<file path="config.mk">
export PLATFORM = ihp-sg13g2
export DESIGN_NAME = gsens_spi_reader_flat
export DESIGN_NICKNAME = d
export VERILOG_FILES = /design/src/rtl/gsens_spi_reader_if.sv /design/src/rtl/gsens_spi_reader.sv /design/src/flat_wrapper.sv
export SDC_FILE = /design/constraint.sdc
export NUM_CORES = 1
export LEC_CHECK = 0
export BUFFER_PORTS_ARGS = -buffer_cell sg13g2_buf_2
export CORE_MARGIN = 20
export CORE_UTILIZATION = 35
export CTS_CLUSTER_SIZE = 4
export DETAILED_ROUTE_END_ITERATION = 8
export MAX_ROUTING_LAYER = Metal4
export PLACE_DENSITY = 0.61
export SLEW_MARGIN = 20
export SYNTH_ARGS = -nofsm -noshare
export SYNTH_HDL_FRONTEND = slang
export SYNTH_SLANG_ARGS = --single-unit
</file>
<file path="constraint.sdc">
create_clock -name iCLK -period 1.6 [get_ports iCLK]
set_input_delay 0.24 -clock iCLK [delete_from_list [all_inputs] [get_ports iCLK]]
set_output_delay 0.24 -clock iCLK [all_outputs]
set_load 0.005 [all_outputs]
</file>
<file path="src/rtl/gsens_spi_reader_if.sv">
// Pin/data bundle between the ADXL345 SPI reader and its surroundings
// (sensor pins on one side, the 10-bit X sample toward the tilt parser).
interface gsens_spi_reader_if;
  logic       oG_SCLK;
  logic       oG_CS_N;
  logic       oG_SDI;
  logic       iG_SDO;
  logic       iG_INT2;
  logic [9:0] oDIG;
  logic       oDIG_VALID;
  logic       oINIT_DONE;

  modport master (
    output oG_SCLK, oG_CS_N, oG_SDI, oDIG, oDIG_VALID, oINIT_DONE,
    input  iG_SDO, iG_INT2
  );

  modport slave (
    input  oG_SCLK, oG_CS_N, oG_SDI, oDIG, oDIG_VALID, oINIT_DONE,
    output iG_SDO, iG_INT2
  );
endinterface

</file>
<file path="src/rtl/gsens_spi_reader.sv">
// SPI mode-3 master: configures the ADXL345 and reads X on each INT2 data-ready.
// Optional macro GSENS_POLL_EN adds a watchdog poll that reads even without INT2.
module gsens_spi_reader #(
  parameter int CLK_DIV     = 25,
  parameter int CS_GAP      = 4,
  parameter int POLL_CYCLES = 500000
) (
  input  logic              iCLK,
  input  logic              iRST_N,
  gsens_spi_reader_if.master bus
);

  localparam logic [2:0] ST_INIT      = 3'd0;
  localparam logic [2:0] ST_INIT_XFER = 3'd1;
  localparam logic [2:0] ST_INIT_GAP  = 3'd2;
  localparam logic [2:0] ST_WAIT_TRIG = 3'd3;
  localparam logic [2:0] ST_READ      = 3'd4;
  localparam logic [2:0] ST_UPDATE    = 3'd5;

  localparam logic [2:0] PH_IDLE = 3'd0;
  localparam logic [2:0] PH_LEAD = 3'd1;
  localparam logic [2:0] PH_LOW  = 3'd2;
  localparam logic [2:0] PH_HIGH = 3'd3;
  localparam logic [2:0] PH_TAIL = 3'd4;

  localparam int DIV_W = $clog2(CLK_DIV);
  localparam int GAP_W = $clog2(CS_GAP + 1);
  localparam logic [DIV_W-1:0] DIV_RELOAD = DIV_W'(CLK_DIV - 1);
  localparam logic [GAP_W-1:0] GAP_MAX    = GAP_W'(CS_GAP);

  logic [2:0]       state_q, state_d;
  logic [2:0]       phase_q, phase_d;
  logic [DIV_W-1:0] div_q, div_d;
  logic [4:0]       bit_q, bit_d;
  logic [4:0]       last_bit_q, last_bit_d;
  logic [23:0]      tx_q, tx_d;
  logic [15:0]      rx_q, rx_d;
  logic             sclk_q, sclk_d;
  logic             cs_n_q, cs_n_d;
  logic             sdi_q, sdi_d;
  logic [GAP_W-1:0] gap_q, gap_d;
  logic [2:0]       idx_q, idx_d;
  logic [9:0]       dig_q, dig_d;
  logic             dig_valid_q, dig_valid_d;
  logic             init_done_q, init_done_d;
  logic             int_meta_q, int_meta_d, int_sync_q, int_sync_d;
  logic             sdo_meta_q, sdo_meta_d, sdo_sync_q, sdo_sync_d;

  logic        start;
  logic [23:0] start_frame;
  logic [4:0]  start_last;
  logic        xfer_done;
  logic        read_start;
  logic        poll_hit;

  // Configuration writes issued after reset, as {addr[5:0], data[7:0]}.
  function automatic logic [13:0] init_word(input logic [2:0] idx);
    case (idx)
      3'd0:    init_word = {6'h2C, 8'h0A};
      3'd1:    init_word = {6'h31, 8'h00};
      3'd2:    init_word = {6'h2E, 8'h80};
      3'd3:    init_word = {6'h2F, 8'h80};
      default: init_word = {6'h2D, 8'h08};
    endcase
  endfunction

  // NOTE: every signal gets a default at the top of the block so no path leaves it
  // unassigned; a missing default here would infer a latch.
  always_comb begin
    state_d     = state_q;
    phase_d     = phase_q;
    div_d       = div_q;
    bit_d       = bit_q;
    last_bit_d  = last_bit_q;
    tx_d        = tx_q;
    rx_d        = rx_q;
    sclk_d      = sclk_q;
    cs_n_d      = cs_n_q;
    sdi_d       = sdi_q;
    gap_d       = (gap_q == GAP_MAX) ? gap_q : gap_q + GAP_W'(1);
    idx_d       = idx_q;
    dig_d       = dig_q;
    dig_valid_d = 1'b0;
    init_done_d = init_done_q;
    int_meta_d  = bus.iG_INT2;
    int_sync_d  = int_meta_q;
    sdo_meta_d  = bus.iG_SDO;
    sdo_sync_d  = sdo_meta_q;
    start       = 1'b0;
    start_frame = '0;
    start_last  = 5'd0;
    xfer_done   = 1'b0;
    read_start  = 1'b0;

    // Bit engine: SDI moves on SCLK fall, SDO is taken on SCLK rise.
    case (phase_q)
      PH_LEAD: begin
        if (div_q == '0) begin
          sclk_d  = 1'b0;
          phase_d = PH_LOW;
          div_d   = DIV_RELOAD;
        end else begin
          div_d = div_q - DIV_W'(1);
        end
      end
      PH_LOW: begin
        if (div_q == '0) begin
          sclk_d  = 1'b1;
          rx_d    = {rx_q[14:0], sdo_sync_q};
          phase_d = PH_HIGH;
          div_d   = DIV_RELOAD;
        end else begin
          div_d = div_q - DIV_W'(1);
        end
      end
      PH_HIGH: begin
        if (div_q == '0) begin
          div_d = DIV_RELOAD;
          if (bit_q == last_bit_q) begin
            phase_d = PH_TAIL;
          end else begin
            bit_d   = bit_q + 5'd1;
            sclk_d  = 1'b0;
            sdi_d   = tx_q[23];
            tx_d    = {tx_q[22:0], 1'b0};
            phase_d = PH_LOW;
          end
        end else begin
          div_d = div_q - DIV_W'(1);
        end
      end
      PH_TAIL: begin
        if (div_q == '0) begin
          cs_n_d    = 1'b1;
          phase_d   = PH_IDLE;
          xfer_done = 1'b1;
          gap_d     = GAP_W'(1);
        end else begin
          div_d = div_q - DIV_W'(1);
        end
      end
      default: ;
    endcase

    case (state_q)
      ST_INIT: begin
        if (gap_q == GAP_MAX) begin
          start       = 1'b1;
          start_frame = {2'b00, init_word(idx_q), 8'h00};
          start_last  = 5'd15;
          state_d     = ST_INIT_XFER;
        end
      end
      ST_INIT_XFER: if (xfer_done) state_d = ST_INIT_GAP;
      ST_INIT_GAP: begin
        if (gap_q == GAP_MAX) begin
          if (idx_q == 3'd4) begin
            init_done_d = 1'b1;
            state_d     = ST_WAIT_TRIG;
          end else begin
            idx_d   = idx_q + 3'd1;
            state_d = ST_INIT;
          end
        end
      end
      ST_WAIT_TRIG: begin
        // Level-sensitive: INT2 still high after the gap yields another read.
        if ((gap_q == GAP_MAX) && (int_sync_q || poll_hit)) begin
          start       = 1'b1;
          read_start  = 1'b1;
          start_frame = {8'hF2, 16'h0000};
          start_last  = 5'd23;
          state_d     = ST_READ;
        end
      end
      ST_READ: if (xfer_done) state_d = ST_UPDATE;
      ST_UPDATE: begin
        // rx holds {DATAX0, DATAX1}; DATAX1[7:2] are sign copies and dropped.
        dig_d       = {rx_q[1:0], rx_q[15:8]};
        dig_valid_d = 1'b1;
        state_d     = ST_WAIT_TRIG;
      end
      default: state_d = ST_INIT;
    endcase

    // CS_N falls together with the first SDI bit; SCLK stays high for the lead-in.
    if (start) begin
      cs_n_d     = 1'b0;
      sclk_d     = 1'b1;
      sdi_d      = start_frame[23];
      tx_d       = {start_frame[22:0], 1'b0};
      bit_d      = 5'd0;
      last_bit_d = start_last;
      phase_d    = PH_LEAD;
      div_d      = DIV_RELOAD;
    end
  end

`ifdef GSENS_POLL_EN
  localparam int POLL_W = $clog2(POLL_CYCLES + 1);
  localparam logic [POLL_W-1:0] POLL_MAX = POLL_W'(POLL_CYCLES);

  logic [POLL_W-1:0] poll_q, poll_d;

  always_comb begin
    poll_d = (poll_q == POLL_MAX) ? poll_q : poll_q + POLL_W'(1);
    if (read_start) poll_d = '0;
  end

  always_ff @(posedge iCLK or negedge iRST_N) begin
    if (!iRST_N) poll_q <= '0;
    else         poll_q <= poll_d;
  end

  assign poll_hit = (poll_q == POLL_MAX);
`else
  assign poll_hit = 1'b0;
`endif

  // NOTE: state is updated only with non-blocking assignments so every flop
  // samples the pre-edge value regardless of statement order.
  always_ff @(posedge iCLK or negedge iRST_N) begin
    if (!iRST_N) begin
      state_q     <= ST_INIT;
      phase_q     <= PH_IDLE;
      div_q       <= '0;
      bit_q       <= 5'd0;
      last_bit_q  <= 5'd0;
      tx_q        <= '0;
      rx_q        <= '0;
      sclk_q      <= 1'b1;
      cs_n_q      <= 1'b1;
      sdi_q       <= 1'b0;
      gap_q       <= GAP_MAX;
      idx_q       <= 3'd0;
      dig_q       <= '0;
      dig_valid_q <= 1'b0;
      init_done_q <= 1'b0;
      int_meta_q  <= 1'b0;
      int_sync_q  <= 1'b0;
      sdo_meta_q  <= 1'b0;
      sdo_sync_q  <= 1'b0;
    end else begin
      state_q     <= state_d;
      phase_q     <= phase_d;
      div_q       <= div_d;
      bit_q       <= bit_d;
      last_bit_q  <= last_bit_d;
      tx_q        <= tx_d;
      rx_q        <= rx_d;
      sclk_q      <= sclk_d;
      cs_n_q      <= cs_n_d;
      sdi_q       <= sdi_d;
      gap_q       <= gap_d;
      idx_q       <= idx_d;
      dig_q       <= dig_d;
      dig_valid_q <= dig_valid_d;
      init_done_q <= init_done_d;
      int_meta_q  <= int_meta_d;
      int_sync_q  <= int_sync_d;
      sdo_meta_q  <= sdo_meta_d;
      sdo_sync_q  <= sdo_sync_d;
    end
  end

  assign bus.oG_SCLK    = sclk_q;
  assign bus.oG_CS_N    = cs_n_q;
  assign bus.oG_SDI     = sdi_q;
  assign bus.oDIG       = dig_q;
  assign bus.oDIG_VALID = dig_valid_q;
  assign bus.oINIT_DONE = init_done_q;

endmodule

</file>
<file path="src/flat_wrapper.sv">
// flat-port wrapper written by rule: the top's interface ports become plain ports
module gsens_spi_reader_flat 
#(
  parameter int CLK_DIV     = 25,
  parameter int CS_GAP      = 4,
  parameter int POLL_CYCLES = 500000
)
  (iCLK, iRST_N, bus_oG_SCLK, bus_oG_CS_N, bus_oG_SDI, bus_oDIG, bus_oDIG_VALID, bus_oINIT_DONE, bus_iG_SDO, bus_iG_INT2);
  gsens_spi_reader_if bus_i ();
  input  logic iCLK;
  input  logic iRST_N;
  output wire logic [$bits(bus_i.oG_SCLK)-1:0] bus_oG_SCLK;
  output wire logic [$bits(bus_i.oG_CS_N)-1:0] bus_oG_CS_N;
  output wire logic [$bits(bus_i.oG_SDI)-1:0] bus_oG_SDI;
  output wire logic [$bits(bus_i.oDIG)-1:0] bus_oDIG;
  output wire logic [$bits(bus_i.oDIG_VALID)-1:0] bus_oDIG_VALID;
  output wire logic [$bits(bus_i.oINIT_DONE)-1:0] bus_oINIT_DONE;
  input wire logic [$bits(bus_i.iG_SDO)-1:0] bus_iG_SDO;
  input wire logic [$bits(bus_i.iG_INT2)-1:0] bus_iG_INT2;
  assign bus_oG_SCLK = bus_i.oG_SCLK;
  assign bus_oG_CS_N = bus_i.oG_CS_N;
  assign bus_oG_SDI = bus_i.oG_SDI;
  assign bus_oDIG = bus_i.oDIG;
  assign bus_oDIG_VALID = bus_i.oDIG_VALID;
  assign bus_oINIT_DONE = bus_i.oINIT_DONE;
  assign bus_i.iG_SDO = bus_iG_SDO;
  assign bus_i.iG_INT2 = bus_iG_INT2;
  gsens_spi_reader #(.CLK_DIV(CLK_DIV), .CS_GAP(CS_GAP), .POLL_CYCLES(POLL_CYCLES)) u_core (.iCLK(iCLK), .iRST_N(iRST_N), .bus(bus_i));
endmodule
</file>
Yosys cells after proc, flatten, opt, wreduce, memory -nomap -nowiden
Index checks and enable logic that the tools add are counted.
{"block": "op_classes", "muxes": 54, "add_sub_neg": 4, "n_reduce_logical": 20, "eq_ne": 27, "bitwise": 1}
{"operator": "24-bit 2-to-1 mux", "count": 5}
{"operator": "13-bit case mux with 4 select lines", "count": 1}
{"operator": "24-bit case mux with 2 select lines", "count": 1}
{"operator": "3-bit 2-to-1 mux", "count": 14}
{"operator": "5-bit 2-to-1 mux", "count": 8}
{"operator": "22-bit 2-to-1 mux", "count": 1}
{"operator": "5-bit case mux with 2 select lines", "count": 2}
{"operator": "3-bit by 2-bit == test with 1-bit output, second input constant", "count": 6}
{"operator": "3-bit case mux with 6 select lines", "count": 1}
{"operator": "1-bit 2-to-1 mux", "count": 16}
{"operator": "3-bit == test, second input constant", "count": 5}
{"operator": "5-bit AND reduction", "count": 3}
{"operator": "2-bit by 1-bit inequality test with 1-bit output, second input constant", "count": 6}
{"operator": "3-bit by 1-bit inequality test with 1-bit output, second input constant", "count": 4}
{"operator": "3-bit case mux with 4 select lines", "count": 1}
{"operator": "3-bit by 1-bit == test with 1-bit output, second input constant", "count": 3}
{"operator": "3-bit AND reduction", "count": 3}
{"operator": "3-bit by 1-bit adder with 3-bit output, second input constant", "count": 2}
{"operator": "3-bit logical NOT", "count": 2}
{"operator": "3-bit by 2-bit inequality test with 1-bit output, second input constant", "count": 2}
{"operator": "2-bit AND reduction", "count": 3}
{"operator": "2-bit nonzero test", "count": 3}
{"operator": "5-bit by 1-bit adder with 5-bit output, second input constant", "count": 1}
{"operator": "5-bit == test", "count": 1}
{"operator": "other kinds (12)", "count": 12}
{"block": "word_totals", "regBits": 86, "wordCells": 125, "in_bits": 4, "output_inout_bits": 15}

Longest topological paths before layout
Gate-level depths: netlist (run 1).
{"block": "depth", "ltp_word": 6, "ltp_mapped": 7, "mapped_depth_nobuf": 5}

Worst setup path after synthesis (run 1)
OpenSTA, ideal clock, no wires.
{"block": "synth_timing", "kind": "register to register", "startpoint": "reg u_core.div_q[1]", "endpoint": "reg u_core.bit_q[3]", "required_ns": 1.473, "arrival_time_ns": 0.960, "synth_period_minus_slack_ns": 1.087, "path_stages_with_launch": 8, "path_buffers": 2, "setup_ns": 0.127, "path_slack_ns": 0.513, "cell_sequence": "dfrbpq_1 -> or3_1 -> nor4_2 -> o21ai_1 -> buf_4 -> buf_8 -> or4_2 -> o21ai_1"}
{"block": "synth_between", "elab_chain_len": 3}
{"element": "start, declared", "line_no": "gsens_spi_reader.sv:33", "source": "logic [DIV_W-1:0] div_q, div_d;"}
{"element": "start signal, assigned", "line_no": "gsens_spi_reader.sv:246", "source": "div_q <= div_d;"}
{"element": "5-bit logical NOT", "line_no": "gsens_spi_reader.sv:117", "source": "if (div_q == '0) begin"}
{"element": "2-bit nonzero test (no line)"}
{"element": "3-bit AND reduction (no line)"}
{"element": "end signal, assigned", "line_no": "gsens_spi_reader.sv:247", "source": "bit_q <= bit_d;"}
{"element": "end, declared", "line_no": "gsens_spi_reader.sv:34", "source": "logic [4:0] bit_q, bit_d;"}
Every way passes these cells.
A chain may end at the register's enable or synchronous reset.

Final worst setup path (run 1)
{"block": "layout_timing", "startpoint": "reg u_core.phase_q[0]", "endpoint": "reg u_core.bit_q[1]"}
{"block": "layout_between", "elab_chain_len": 3}
{"element": "start, declared", "line_no": "gsens_spi_reader.sv:32", "source": "logic [2:0] phase_q, phase_d;"}
{"element": "start signal, assigned", "line_no": "gsens_spi_reader.sv:245", "source": "phase_q <= phase_d;"}
{"element": "3-bit by 2-bit == test with 1-bit output", "line_no": "gsens_spi_reader.sv:96", "source": "case (phase_q)"}
{"element": "2-bit nonzero test (no line)"}
{"element": "3-bit AND reduction (no line)"}
Every way passes these cells.

==> results of run 1 <==
==> worst max-delay path by stage <==
stage / start / to / slack (ns) / cells after the start
2_1_floorplan: u_core.div_q[1]$_DFFE_PN0P_ / u_core.bit_q[3]$_DFFE_PN0P_ / 0.51 / 7
3_3_place_gp: u_core.phase_q[0]$_DFFE_PN0P_ / u_core.bit_q[1]$_DFFE_PN0P_ / 0.26 / 7
3_5_place_dp: u_core.phase_q[0]$_DFFE_PN0P_ / u_core.bit_q[1]$_DFFE_PN0P_ / 0.26 / 7
4_1_cts: u_core.phase_q[0]$_DFFE_PN0P_ / u_core.bit_q[1]$_DFFE_PN0P_ / 0.24 / 7
5_1_grt: u_core.phase_q[2]$_DFFE_PN0P_ / u_core.bit_q[1]$_DFFE_PN0P_ / 0.08 / 7
6_report: u_core.phase_q[0]$_DFFE_PN0P_ / u_core.bit_q[1]$_DFFE_PN0P_ / 0.25 / 7
==> power by group <==
part / internal (mW) / switching (mW)
Clock: 0.763 / 0.481
Combinational: 0.0106 / 0.0252
Sequential: 2.46 / 0.00100
==> what timing repair did <==
action	CTS	global route
endpoints found under the setup margin	0	0
hold buffers	2	0
hold endpoints to repair	2	0
resized for setup	0	0
==> sequential cells by signal, indices dropped and copies added (netlist names), 3 cells and up <==
name,count
u_core.idx_q,3
u_core.phase_q,3
u_core.tx_q,14
u_core.state_q,3
u_core.div_q,5
u_core.rx_q,16
u_core.bus.oDIG,10
u_core.bit_q,5
u_core.gap_q,3
u_core.last_bit_q,3
==> logic make-up after synthesis <==
group / Yosys count / synth area share, %
and+or+nand+nor: 92 / 14.86
DFF: 74 / 59.73
AOI/OAI and AO/OA: 49 / 8.220
muxes: 37 / 11.06
buffers and inverters: 26 / 4.215
xor gates and xnor gates: 8 / 1.913
==> layout make-up <==
class                      instances  area (um2)
clock buffer                      17       391.9
clock inverter                     6       32.66
fill                            1020       10130
inverter                          14       76.20
multi-input combinational        186        2188
sequential                        74        3625
timing repair buffer              51       455.4
==> Yosys cell counts (5+ instances only) <==
| library cell | number |
|---|---|
| nor2b_1 | 5 |
| nand3_1 | 6 |
| nor3_1 | 7 |
| mux2_1 | 37 |
| nand3b_1 | 5 |
| o21ai_1 | 16 |
| or3_1 | 6 |
| a21o_1 | 9 |
| nand2b_1 | 6 |
| xnor2_1 | 6 |
| nor2_1 | 18 |
| nand2_1 | 11 |
| a21oi_1 | 18 |
| dfrbpq_1 | 74 |
| and2_1 | 8 |
| inv_1 | 14 |
==> layer usage <==
layer / GRT usage, % / wire length (um) / vias to the layer above
Metal5: - / 0 / -
Metal4: 0 / 28 / 0
Metal3: 7.054 / 4020 / 8
Metal2: 10.07 / 4391 / 972
Metal1: - / - / 1177
==> worst max-delay path, stage by stage (launching register included) <==
cell      delay (ns)
dfrbpq_1        0.26
nand3b_1        0.19
nor4_2          0.15
o21ai_1         0.16
buf_1           0.17
buf_1           0.11
or3_1           0.13
a21oi_1         0.07
==> stage by stage <==
stage | util (%) | worst slack, ns | area, um2 | cells | total power [mW]
2_1_floorplan | - | 0.5129 | 6069 | 286 | 2.485
3_3_place_gp | 37.34 | 0.2585 | 6312 | 323 | 2.518
3_5_place_dp | 37.34 | 0.2575 | 6312 | 323 | 2.518
4_1_cts | 40.05 | 0.2401 | 6770 | 348 | 3.778
5_1_grt | 40.05 | 0.07516 | 6770 | 348 | 3.852
6_report | 40.05 | 0.2453 | 6770 | 348 | 3.740
==> qor.yml, run 1 <==
cts_made_buffers: 17
r2r_end: "u_core.bit_q[1]$_DFFE_PN0P_"
synth.top_cell.area_share_pct: 59.73
gr-total-overflow: 0
synth_top_area_cell: "dfrbpq_1"
cts_root_buffer: "buf_4"
clk_pin_slew_worst_paths_ns: 0.03
grt_max_degree: 17
ys_types: 35
cts_tree: "built"
die_w_um: 171.7
synth_fp_nets: 290
syn_inst: 286
first_global_vias: 2356
ys_seq_area_share_pct: 59.73
ys_seq_elements: 74
routabilityCongestion: 0.5750
violations: "max-fanout violations"
mostFrequentLayoutCells: "dfrbpq_1 (74), mux2_1 (37), buf_1 (28)"
worst_pin_slew_ns: 0.2642
start_util_pct: 35.91
drt_first_pass_iters: 4
drive_gt1_share_pct: 13.51
layout_commonest_cell: "dfrbpq_1"
path_class: "reg2reg"
antenna_found_initial: 0
maxCapViolations: 0
diodes: 0
drcViolationCount: 0
drtAntennaViolNets: 0
grt_usage_pct: 5.831
reg2regPathDepth: 7
grt_pass1_wl_mm: 14.09
wl_per_cell_um: 24.25
vias_per_cell: 6.198
rr_startpoint: "u_core.phase_q[0]$_DFFE_PN0P_"
finalCritPeriodShare_pct: 84.67
slew_viol_final: 0
critPathLaunchType: "register"
synth_area_leaders: "dfrbpq_1 (60%), mux2_1 (11%), a21oi_1 (2.7%), o21ai_1 (2.4%), nor2_1 (2.2%)"
whs_ns: 0.1320
num_io_pins: 19
die_area_mm2: 0.02948
ff2ff_setup_slack_ns: 0.25
layout.nets: 348
coreArea_mm2: 0.01690
ir_drop_uv: 5068
drt-initial-drc-count: 71
critPathMaxFanout: 8
timing.fmax_ghz: 0.7382
cts_max_level: 4
avgSynthCellArea_um2: 21.22
grt_setup_unrepaired: "false"
clockBufferDepth: 2
endpoint_kind: "register"
powerDensity_mw_per_mm2: 552.5
row_count: 34
hpwl_mm: 6.186
cts_setup_buffers: 0
vias: 2157
setup_viol: 0
clkLatencyLatePin_ns: 0.33
numPortBuffers: 18
tap_cells: 0
fin_skew_ns: 0.007664
synth_flop_cell: "dfrbpq_1"
wl_mm: 8.440
status: "finished, violations left"
die_y_um: 171.7
area_growth_pct: 11.54
maxSlewHeadroom_pct: 89.46
power.leakage_nw: 672.7
setup_tns_ns: 0
drv_fanout: 1
cp.required_ns: 1.80
arrival_ns: 1.55
hold_class: "in2async"
hold_viol: 0
cts.sinks: 74
min_period_ns: 1.355
synth_area_mm2: 0.006069
yosys_warnings: 1
Note: power is estimated with default switching activity, not from simulation.
==> inputs of run 2 (changes only) <==
--- a/config.mk
+++ b/config.mk
@@ -11,7 +11,7 @@
 export CTS_CLUSTER_SIZE = 4
 export DETAILED_ROUTE_END_ITERATION = 8
 export MAX_ROUTING_LAYER = Metal4
-export PLACE_DENSITY = 0.61
+export PLACE_DENSITY = 0.63
 export SLEW_MARGIN = 20
 export SYNTH_ARGS = -nofsm -noshare
 export SYNTH_HDL_FRONTEND = slang
==> constraint.sdc (replaced) <==
create_clock -name iCLK -period 1.1 [get_ports iCLK]
set_input_delay 0.165 -clock iCLK [delete_from_list [all_inputs] [get_ports iCLK]]
set_output_delay 0.165 -clock iCLK [all_outputs]
set_load 0.005 [all_outputs]
==> qor.yml, run 2 (synthesis gave the netlist of run 1 again) <==
status: "finished, violations left"
maxSlewHeadroom_pct: 89.65  # +0.18 points
drv_fanout: 1  # unchanged
clkLatencyLatePin_ns: 0.33  # about the same
numPortBuffers: 18  # unchanged
wl_mm: 9.312  # +10%
setup_viol: 20  # +20
cp.required_ns: 1.28  # -0.52 ns
row_count: 34  # unchanged
slew_viol_final: 0  # unchanged
layout.nets: 415  # +19%
min_period_ns: 1.173  # -0.1812 ns
power_mw: 5.457  # +46%
endpoint_kind: "register"
largest_register_ffs: 16  # unchanged
max_stage_delay_ns: 0.17  # -0.09 ns
maxCapViolations: 0  # unchanged
hpwl_mm: 6.491  # +4.9%
drtAntennaViolNets: 0  # unchanged
drt_first_pass_iters: 4  # unchanged
wl_metal3_mm: 4.131  # +2.8%
highest_layer: "Metal4"
power.leakage_nw: 635.9  # -5.5%
diodes: 0  # unchanged
wl_per_cell_um: 22.44  # -7.5%
die_y_um: 171.7  # unchanged
cts_root_buffer: "buf_4"
num_io_pins: 19  # unchanged
drive_gt1_share_pct: 23.37  # +9.9 points
worst_pin_slew_ns: 0.2596  # -0.004568 ns
crit_chain: "buf_2, nor3_2, buf_1, buf_2, nand2_2, buf_1, nor2_2, nand2_1, a221oi_1"
grt_usage_pct: 6.191  # +0.36 points
timing.fmax_ghz: 0.8522  # +15%
cts_tree: "built"
grt_pass1_wl_mm: 14.88  # +5.6%
clockBufferDepth: 2  # unchanged
vias_per_cell: 5.839  # -5.8%
tap_cells: 0  # unchanged
die_area_mm2: 0.02948  # unchanged
ir_drop_uv: 5105  # +0.74%
die_w_um: 171.7  # unchanged
routabilityCongestion: 0.5681  # -1.2%
ff_latch_area_mm2: 0.003631  # +0.15%
violations: "max-fanout violations, negative setup slack"
mostFrequentLayoutCells: "dfrbpq_1 (71), buf_1 (65), mux2_1 (37)"
path_class: "reg2reg"
critPathTopFamily: "buffers and inverters"
fillerInstances: 986  # -3.3%
clk_pin_slew_worst_paths_ns: 0.03  # about the same
gr-total-overflow: 0  # unchanged
grt_max_degree: 17  # unchanged
arrival_ns: 1.35  # -0.20 ns
first_global_vias: 2519  # +6.9%
powerDensity_mw_per_mm2: 722.3  # +31%
wirelength_metal2_mm: 5.057  # +15%
hold_class: "reg2reg"
cts_max_level: 4  # unchanged
cp_slowest_cell: "dfrbpq_1"
finalCritPeriodShare_pct: 106.7  # +22 points
largest-register: "u_core.rx_q"
fin_util_pct: 44.70  # +4.6 points
vias: 2423  # +12%
grt_setup_unrepaired: "true"
hold_viol: 0  # unchanged
final.setup.worst_slack_ns: -0.07346  # -0.3188 ns
coreArea_mm2: 0.01690  # unchanged
cts.sinks: 74  # unchanged
crit_buf_inv: 4  # +2
multi_input_area_mm2: 0.002264  # +3.5%
drcViolationCount: 0  # unchanged
critPathMaxFanout: 5  # -3
start_util_pct: 35.91  # unchanged
cts_made_buffers: 17  # unchanged
antenna_found_initial: 0  # unchanged
drt-initial-drc-count: 66  # -7.0%
whs_ns: 0.1928  # +0.06079 ns
metal4_length_um: 123  # +340%
critPathLaunchType: "register"
fin_skew_ns: 0.004495  # -0.003169 ns
layout_commonest_cell: "dfrbpq_1"
area_growth_pct: 24.48
## run 2: path summary, 6_finish.rpt
path	start	to	slack [ns]	cells past startpoint
setup reg to reg	u_core.div_q[1]$_DFFE_PN0P_	u_core.phase_q[1]$_DFFE_PN0P_	-0.07	9
hold / removal	u_core.sdo_meta_q$_DFF_PN0_	u_core.sdo_sync_q$_DFF_PN0_	0.19	0
setup / recovery	u_core.div_q[1]$_DFFE_PN0P_	u_core.phase_q[1]$_DFFE_PN0P_	-0.07	9
hold reg to reg	u_core.sdo_meta_q$_DFF_PN0_	u_core.sdo_sync_q$_DFF_PN0_	0.19	0
min in group asynchronous	iRST_N	u_core.bus.oDIG[1]$_DFFE_PN0P_	0.23	2
max in group asynchronous	iRST_N	u_core.sdo_meta_q$_DFF_PN0_	0.68	3
## run 2: metal layers
layer	track usage, %	vias to the layer above
Metal5	-	-
Metal1	-	1318
Metal4	0	0
Metal2	11.09	1074
Metal3	7.187	31
## run 2: through the flow
stage,instances,cell area (um2),setup WS [ns],TNS [ns]
4_1_cts,400,7265,-0.03645,-0.2155
5_1_grt,415,7555,-0.1349,-3.370
3_5_place_dp,368,6686,-0.06276,-0.5858
6_report,415,7555,-0.07346,-0.3918
3_3_place_gp,368,6686,-0.05301,-0.3069
2_1_floorplan,286,6069,0.01293,0
## run 2: report_power, final
part / switching, mW / internal, mW
registers: 0.00134 / 3.58
clock network: 0.714 / 1.11
logic: 0.0377 / 0.0163
## run 2: worst register-to-register path, stage delays in order, from the launching register on
cell and delay (ns):
dfrbpq_1 0.17, buf_2 0.09, nor3_2 0.13, buf_1 0.09
buf_2 0.09, nand2_2 0.08, buf_1 0.09, nor2_2 0.06
nand2_1 0.06, a221oi_1 0.16
## run 2: final cells by class
| cell class | instances | share of cell area [%] |
|---|---|---|
| flip-flops and latches | 74 | 48.05 |
| multi-input cells | 186 | 29.97 |
| inverters | 14 | 1.033 |
| repair buffers | 118 | 15.32 |
| clock inverters | 6 | 0.4323 |
| clock buffers | 17 | 5.187 |
## run 2: repair_timing
item                                   in CTS  in global routing
hold buffers                                2                  0
setup endpoints to repair                  24                 54
setup buffers                               7                 16
pin swaps                                   8                 21
endpoints found under the hold margin       2                  0
resized for setup                          14                 30
